==> config.mk <==
export PLATFORM = asap7
export DESIGN_NAME = buffer_arbiter
export DESIGN_NICKNAME = d
export VERILOG_FILES = /design/src/rtl/buffer_pkg.sv /design/src/rtl/buf_ptr.sv /design/src/rtl/buffer_arbiter.sv
export SDC_FILE = /design/constraint.sdc
export NUM_CORES = 1
export LEC_CHECK = 0
export BUFFER_PORTS_ARGS = -buffer_cell BUFx2_ASAP7_75t_R
export CAP_MARGIN = 10
export CORE_MARGIN = 2
export CORE_UTILIZATION = 60
export CORNER = WC
export DETAILED_ROUTE_END_ITERATION = 10
export PLACE_DENSITY_LB_ADDON = 0.25
export RECOVER_POWER = 100
export SYNTH_ARGS = -nofsm -noshare
export SYNTH_HDL_FRONTEND = slang
export SYNTH_HIERARCHICAL = 1
export SYNTH_MINIMUM_KEEP_SIZE = 0
export SYNTH_SLANG_ARGS = --single-unit
==> constraint.sdc <==
# times in ps, capacitances in fF
create_clock -name clk -period 1675 [get_ports clk]
set_input_delay 167.5 -clock clk [delete_from_list [all_inputs] [get_ports clk]]
set_output_delay 167.5 -clock clk [all_outputs]
set_load 5 [all_outputs]
==> src/rtl/buffer_pkg.sv <==
// Shared constants and read-FSM state type for the capture buffer arbiter.
package buffer_pkg;

    localparam int DATA_W = 16;
    localparam int ADDR_W = 15;
    localparam int DEPTH  = 1 << ADDR_W;

    typedef enum logic [1:0] {
        ST_IDLE = 2'd0,
        ST_PEND = 2'd1,
        ST_DATA = 2'd2
    } rd_state_t;

endpackage

==> src/rtl/buf_ptr.sv <==
// Wrapping ring-buffer pointer; rolls over from all-ones to zero on increment.
module buf_ptr
    import buffer_pkg::*;
#(
    parameter int PTR_W = buffer_pkg::ADDR_W
) (
    input  logic             clk,
    input  logic             rst,
    input  logic             i_inc,
    output logic [PTR_W-1:0] o_ptr
);

    logic [PTR_W-1:0] r_ptr;

    always_ff @(posedge clk) begin
        if (rst) begin
            r_ptr <= '0;
        end else if (i_inc) begin
            r_ptr <= r_ptr + PTR_W'(1);
        end
    end

    assign o_ptr = r_ptr;

endmodule

==> src/rtl/buffer_arbiter.sv <==
// Single-port RAM arbiter for a capture ring buffer: writes always win, reads wait in PEND.
// Define BUF_OVERWRITE_EN to let writes into a full buffer evict the oldest word.
module buffer_arbiter #(
    parameter int DATA_W = buffer_pkg::DATA_W,
    parameter int ADDR_W = buffer_pkg::ADDR_W
) (
    input  logic              clk,
    input  logic              rst,
    input  logic              wr_req,
    input  logic [DATA_W-1:0] wr_data,
    input  logic              rd_req,
    output logic              rd_ready,
    output logic [DATA_W-1:0] rd_data,
    output logic              rd_valid,
    output logic [ADDR_W-1:0] ram_addr,
    output logic              ram_we,
    output logic [DATA_W-1:0] ram_wdata,
    input  logic [DATA_W-1:0] ram_rdata,
    output logic [ADDR_W:0]   count,
    output logic              empty,
    output logic              full,
    output logic              overflow,
    output logic              underflow,
    input  logic              clr_err
);

    import buffer_pkg::*;

    localparam logic [ADDR_W:0] FULL_CNT = {1'b1, {ADDR_W{1'b0}}};

    rd_state_t         r_state;
    logic [ADDR_W:0]   r_count;
    logic [DATA_W-1:0] r_rd_data;
    logic              r_rd_valid;
    logic              r_overflow;
    logic              r_underflow;

    logic [ADDR_W-1:0] w_wr_ptr;
    logic [ADDR_W-1:0] w_rd_ptr;
    logic              w_empty;
    logic              w_full;
    logic              w_rd_ready;
    logic              w_accept;
    logic              w_wr_fire;
    logic              w_wr_evict;
    logic              w_rd_issue;
    logic              w_rd_adv;
    logic              w_cnt_inc;
    logic              w_cnt_dec;
    logic              w_ovf_set;
    logic              w_unf_set;

    always_comb begin
        w_empty    = (r_count == '0);
        w_full     = (r_count == FULL_CNT);
        w_rd_ready = (r_state == ST_IDLE) && !w_empty;
        w_accept   = rd_req && w_rd_ready;

        // Reset suppresses any RAM write in the same cycle.
`ifdef BUF_OVERWRITE_EN
        w_wr_fire  = !rst && wr_req;
        w_wr_evict = w_wr_fire && w_full;
`else
        w_wr_fire  = !rst && wr_req && !w_full;
        w_wr_evict = 1'b0;
`endif

        w_rd_issue = !rst && !wr_req &&
                     (((r_state == ST_IDLE) && w_accept) || (r_state == ST_PEND));
        w_rd_adv   = w_rd_issue || w_wr_evict;

        // An eviction replaces the oldest word, so the fill level stays put.
        w_cnt_inc  = w_wr_fire && !w_wr_evict;
        w_cnt_dec  = w_rd_issue;

        w_ovf_set  = wr_req && w_full;
        w_unf_set  = rd_req && w_empty && (r_state == ST_IDLE);
    end

    buf_ptr #(
        .PTR_W (ADDR_W)
    ) u_wr_ptr (
        .clk   (clk),
        .rst   (rst),
        .i_inc (w_wr_fire),
        .o_ptr (w_wr_ptr)
    );

    buf_ptr #(
        .PTR_W (ADDR_W)
    ) u_rd_ptr (
        .clk   (clk),
        .rst   (rst),
        .i_inc (w_rd_adv),
        .o_ptr (w_rd_ptr)
    );

    always_ff @(posedge clk) begin
        if (rst) begin
            r_state    <= ST_IDLE;
            r_rd_valid <= 1'b0;
            r_rd_data  <= '0;
        end else begin
            r_rd_valid <= 1'b0;
            case (r_state)
                ST_IDLE: begin
                    if (w_accept) begin
                        r_state <= wr_req ? ST_PEND : ST_DATA;
                    end
                end
                ST_PEND: begin
                    if (!wr_req) begin
                        r_state <= ST_DATA;
                    end
                end
                ST_DATA: begin
                    r_rd_data  <= ram_rdata;
                    r_rd_valid <= 1'b1;
                    r_state    <= ST_IDLE;
                end
                default: begin
                    r_state <= ST_IDLE;
                end
            endcase
        end
    end

    always_ff @(posedge clk) begin
        if (rst) begin
            r_count <= '0;
        end else if (w_cnt_inc && !w_cnt_dec) begin
            r_count <= r_count + (ADDR_W+1)'(1);
        end else if (!w_cnt_inc && w_cnt_dec) begin
            r_count <= r_count - (ADDR_W+1)'(1);
        end
    end

    // Sticky flags: a new error in the clearing cycle keeps the flag set.
    always_ff @(posedge clk) begin
        if (rst) begin
            r_overflow  <= 1'b0;
            r_underflow <= 1'b0;
        end else begin
            if (w_ovf_set) begin
                r_overflow <= 1'b1;
            end else if (clr_err) begin
                r_overflow <= 1'b0;
            end
            if (w_unf_set) begin
                r_underflow <= 1'b1;
            end else if (clr_err) begin
                r_underflow <= 1'b0;
            end
        end
    end

    assign ram_we    = w_wr_fire;
    assign ram_addr  = w_wr_fire ? w_wr_ptr : w_rd_ptr;
    assign ram_wdata = wr_data;

    assign rd_ready  = w_rd_ready;
    assign rd_data   = r_rd_data;
    assign rd_valid  = r_rd_valid;
    assign count     = r_count;
    assign empty     = w_empty;
    assign full      = w_full;
    assign overflow  = r_overflow;
    assign underflow = r_underflow;

endmodule

==> results of run 1 <==
[metrics by stage]
stage	area, um^2	hold slack (ps)
floorplan	62.8	98.1
global placement	64.6	101
detailed placement	64.6	101
CTS	66.2	103
global route	65.8	99.2
finish	65.8	103
[state kept, by name, indices dropped and copies added, names as in the netlist]
name and count:
underflow 1, rd_data 16, count 16, rd_valid 1
u_wr_ptr/o_ptr 15, overflow 1, r_state 2, u_rd_ptr/o_ptr 15
[cell type report]
type | instances | area [um^2]
Fill cell | 577 | 35.7
Sequential cell | 67 | 19.5
Multi-Input combinational cell | 317 | 33.6
Clock inverter | 2 | 0.175
Tap cell | 74 | 2.16
Inverter | 78 | 3.41
Timing Repair Buffer | 75 | 5.47
Clock buffer | 14 | 1.41
[layer usage]
metal	vias to the layer above	global-route usage	part of all wire
M5	2	0.0175	0.030
M4	61	0.0302	0.11
M6	0	0.000308	0
M2	2422	0.176	0.41
M3	303	0.142	0.45
M1	1803	-	-
M7	-	0	0
[path summary, 6_finish.rpt]
path	slack [ps]	start	cells past startpoint	endpoint
min reg2reg	103	u_rd_ptr/o_ptr[14]	2	u_rd_ptr/o_ptr[14]
max	566	count[13]	11	count[12]
min	103	u_rd_ptr/o_ptr[14]	2	u_rd_ptr/o_ptr[14]
max reg2reg	566	count[13]	11	count[12]
[critical path: stages, from the launching register on]
cell and delay [ps]:
DFFHQNx1 131, AND5x1 85, AND5x1 140, OR2x2 125
INVx1 178, FAx1 137, AND5x1 90, OA31x2 52
OAI21x1 26, AND3x1 35, OR3x1 49, AOI21x1 19
[power breakdown]
| group | switching [mW] | internal [mW] |
|---|---|---|
| Sequential | 0.00678 | 0.0444 |
| Combinational | 0.0344 | 0.0316 |
| Clock | 0.0134 | 0.0115 |
[kinds of logic after synthesis]
| family | count (synthesis) | share of synthesized area |
|---|---|---|
| xor gates and xnor gates | 16 | 0.0409 |
| DFF | 67 | 0.311 |
| and+or+nand+nor | 176 | 0.273 |
| AOI/OAI and AO/OA | 124 | 0.224 |
| adders and majority gates | 1 | 0.00325 |
| buffers and inverters | 149 | 0.148 |
[cell usage after synthesis (all sizes together)]
master,n,share of area
AO22,1,0.0021
AO32,4,0.0074
AO21,41,0.057
OR4,8,0.013
NOR3,7,0.018
DFFHQN,67,0.31
OA33,1,0.0023
AOI211,1,0.0028
AO211,2,0.0074
NOR2,13,0.018
OA21,12,0.020
OAI21,22,0.041
AO31,1,0.0037
NAND2,13,0.018
AND4,9,0.015
NAND3,1,0.0026
XNOR2,16,0.041
FA,1,0.0033
AND2,40,0.056
AOI21,7,0.013
OR3,25,0.035
INV,78,0.055
OA211,24,0.045
BUF,71,0.092
AO221,1,0.0023
OR2,12,0.017
OR5,10,0.020
AND5,7,0.019
OA22,3,0.0070
OA31,4,0.014
AND3,31,0.043
==> reports/metrics.cfg, run 1 <==
[status]
outcome=finished with violations
violations=max-slew violations

[cts]
cts_hold_buf=0
cts_made_buffers=9
clk_pin_slew_ps=54
clkLatencyLatePin_ps=98
ctsResizeCount=0
h-tree-depth=3
cts_tree=done
clock_path_buffers=2
cts_root_buf=BUFx2
postCtsSetupBuffers=0
clock_sinks=67

[placement]
hpwl_um=931
io_buffers=74
place_ws_ps=661
dp_cells=611
place_congestion=0.584

[sta]
max_slew_margin=-0.190
finalHoldViolCount=0
fmax_mhz=902
maxSlewViolCount=35
period_needed_ps=1109
fin_setup_tns_ps=0
period_share=0.662
fin_ws_ps=566
finalSetupViolCount=0
finClkSkew_ps=11.8
tightest_slew_ps=381
rsz0062_at_grt=no

[critical_path]
cp-end-kind=register
start_kind=register
critPathMaxFanout=34
crit_type=reg -> reg
worst_ep_arrival_time_ps=1179
critical_path_required_ps=1745

[finish]
final_core_util=0.648
nNetsFinal=586
fin_cells=627
final_common_cell=BUFx2
drive_gt1_frac=0.376
num_antenna_cells=0
area_growth_pct=4.76
final_cell_mix=BUFx2, INVx1, DFFHQNx1, AO21x1, AND2x2

[route]
wire_per_inst_um=2.00
wl_m3_um=569
wl_mm=1.25
ant_nets=0
first_pass_iters=4
vias=4591
wl_m4_um=139
drc=0
drt-initial-drc-count=118
wl_m2_um=508
via_per_inst=7.32

[floorplan]
rows=37
fp.dieH_um=14.2
core_region_area_um2=101
die_w_um=14.2
initial_core_util=0.619
num_io_pins=107
die_area_um2=202

[logic_synthesis]
synth.distinct_cells=37
ys_ff_latch=67
syn_nets=571
netlist_area_um2=62.8
yosys_warnings=34
synthCells=533
syn_area_per_cell_um2=0.118
synth-seq-area-share=0.311

[power_and_ir_drop]
ir_drop_v=0.000959
powerDensity_nw_per_um2=2170
leakagePower_nw=888
totalPowerFinal_uw=143

[grt]
track_usage=0.0750
grt_pass1_vias=4120
overflow=0
grt_pass1_wl_mm=2.00
grt_start_max_net_pins=35

[hold_path]
hold_path_class=reg -> reg

[job]
cap_violations=0

No activity file was read; power rests on OpenSTA's default activity.
==> run 2: changes to the inputs <==
CORE_UTILIZATION = 50   (was 60)
clock period = 890 ps   (was 1675 ps; I/O delays follow)
==> reports/metrics.cfg, run 2 (synthesized netlist as in run 1, its figures left out) <==
[route]
drc=0  ; unchanged
ant_nets=0  ; unchanged
wl_mm=1.34  ; +6.7%
vias=4628  ; +0.81%
wire_per_inst_um=2.09  ; +4.4%
via_per_inst=7.22  ; -1.4%
first_pass_iters=4  ; unchanged
wl_m2_um=559  ; +10%
drt-initial-drc-count=195  ; +65%
wl_m4_um=144  ; +3.6%
wl_m3_um=595  ; +4.6%

[sta]
finClkSkew_ps=7.29  ; -4.48 ps
rsz0062_at_grt=no
tightest_slew_ps=233  ; -148 ps
max_slew_margin=0.272  ; +0.463
period_share=0.909  ; +0.246
finalHoldViolCount=0  ; unchanged
fmax_mhz=1240  ; +37%
fin_ws_ps=81.4  ; -484 ps
fin_setup_tns_ps=0  ; unchanged
period_needed_ps=809  ; -301 ps
finalSetupViolCount=0  ; unchanged
maxSlewViolCount=0  ; -100%

[critical_path]
start_kind=register
critPathMaxFanout=34  ; unchanged
crit_type=reg -> reg
worst_ep_arrival_time_ps=878  ; -301 ps
critical_path_required_ps=959  ; -786 ps
reg2regPathDepth=11  ; unchanged
cp-end-kind=register

[cts]
h-tree-depth=3  ; unchanged
clkLatencyLatePin_ps=95  ; -3 ps
cts_made_buffers=9  ; unchanged
cts_tree=done
postCtsSetupBuffers=0  ; unchanged
clock_sinks=67  ; unchanged
cts_hold_buf=0  ; unchanged
cts_root_buf=BUFx4
ctsResizeCount=0  ; unchanged
clock_path_buffers=2  ; unchanged
clk_pin_slew_ps=39  ; -15 ps

[job]
cap_violations=0  ; unchanged

[placement]
place_ws_ps=107  ; -553 ps
dp_cells=625  ; +2.3%
hpwl_um=972  ; +4.3%
place_area_um2=65.3  ; +1.2%
io_buffers=74  ; unchanged
place_congestion=0.587  ; +0.57%

[finish]
fin_cells=641  ; +2.2%
postLayoutCellArea_um2=67.5  ; +2.7%
num_antenna_cells=0  ; unchanged
fill_cells=642  ; +11%
drive_gt1_frac=0.389  ; +0.0125
nNetsFinal=594  ; +1.4%
final_common_cell=BUFx2
final_core_util=0.562  ; -0.0865
area_growth_pct=7.55
final_cell_mix=BUFx2, INVx1, DFFHQNx1, AO21x1, AND2x2

[floorplan]
core_region_area_um2=120  ; +18%
initial_core_util=0.522  ; -0.0964
fp.dieH_um=15.2  ; +6.9%
die_area_um2=231  ; +14%
die_w_um=15.2  ; +6.9%
rows=40  ; +8.1%
num_io_pins=107  ; unchanged

[power_and_ir_drop]
powerDensity_nw_per_um2=4320  ; +99%
ir_drop_v=0.00234  ; +140%
leakagePower_nw=919  ; +3.5%

[grt]
grt_pass1_wl_mm=2.11  ; +5.5%
track_usage=0.0700  ; -0.00497
overflow=0  ; unchanged
grt_start_max_net_pins=35  ; unchanged
grt_pass1_vias=4228  ; +2.6%

[hold_path]
hold_depth=3  ; +1
hold_path_class=in -> reg

[status]
outcome=finished clean

## run 2: final timing paths
| kind | start | slack (ps) | to |
|---|---|---|---|
| hold reg to reg | u_rd_ptr/o_ptr[14] | 102 | u_rd_ptr/o_ptr[14] |
| setup / recovery | count[13] | 81 | count[12] |
| setup reg to reg | count[13] | 81 | count[12] |
| hold / removal | clr_err | 41 | underflow |
## run 2: stage by stage
step,power (mW),hold WS (ps)
2_1_floorplan,0.215,83.8
3_3_place_gp,0.227,99.5
3_5_place_dp,0.228,101
4_1_cts,0.292,37.7
5_1_grt,0.301,30.8
6_report,0.291,40.7
## run 2: final cells by class
type	instances	area, um^2	area share
Clock inverter	3	0.248	0.00367
Sequential cell	67	19.5	0.289
Timing Repair Buffer	83	6.05	0.0896
Tap cell	80	2.33	0.0346
Multi-Input combinational cell	317	33.8	0.500
Inverter	78	3.46	0.0512
Clock buffer	13	2.11	0.0313
## run 2: critical path, stage by stage, from the launching register on
cell and delay, ps:
DFFHQNx1 124, AND5x1 85, AND5x2 106, OR2x2 58, INVx4 38, FAx1 96
AND5x1 85, OA31x2 51, OAI21x1 25, AND3x1 35, OR3x1 49, AOI21x1 19
## run 2: metal layers
metal / GRT usage / up-vias
M1: - / 1819
M2: 0.170 / 2431
M3: 0.126 / 312
M4: 0.0261 / 62
M5: 0.0213 / 4
M6: 0.000526 / 0
M7: 0 / -
## run 2: where the power goes
part	internal, mW	total (mW)	leakage (nW)	switching (mW)
clock	0.0384	0.0660	44.7	0.0276
sequential	0.0839	0.0928	173	0.00870
combinational	0.0605	0.133	701	0.0714
total	0.183	0.291	919	0.108
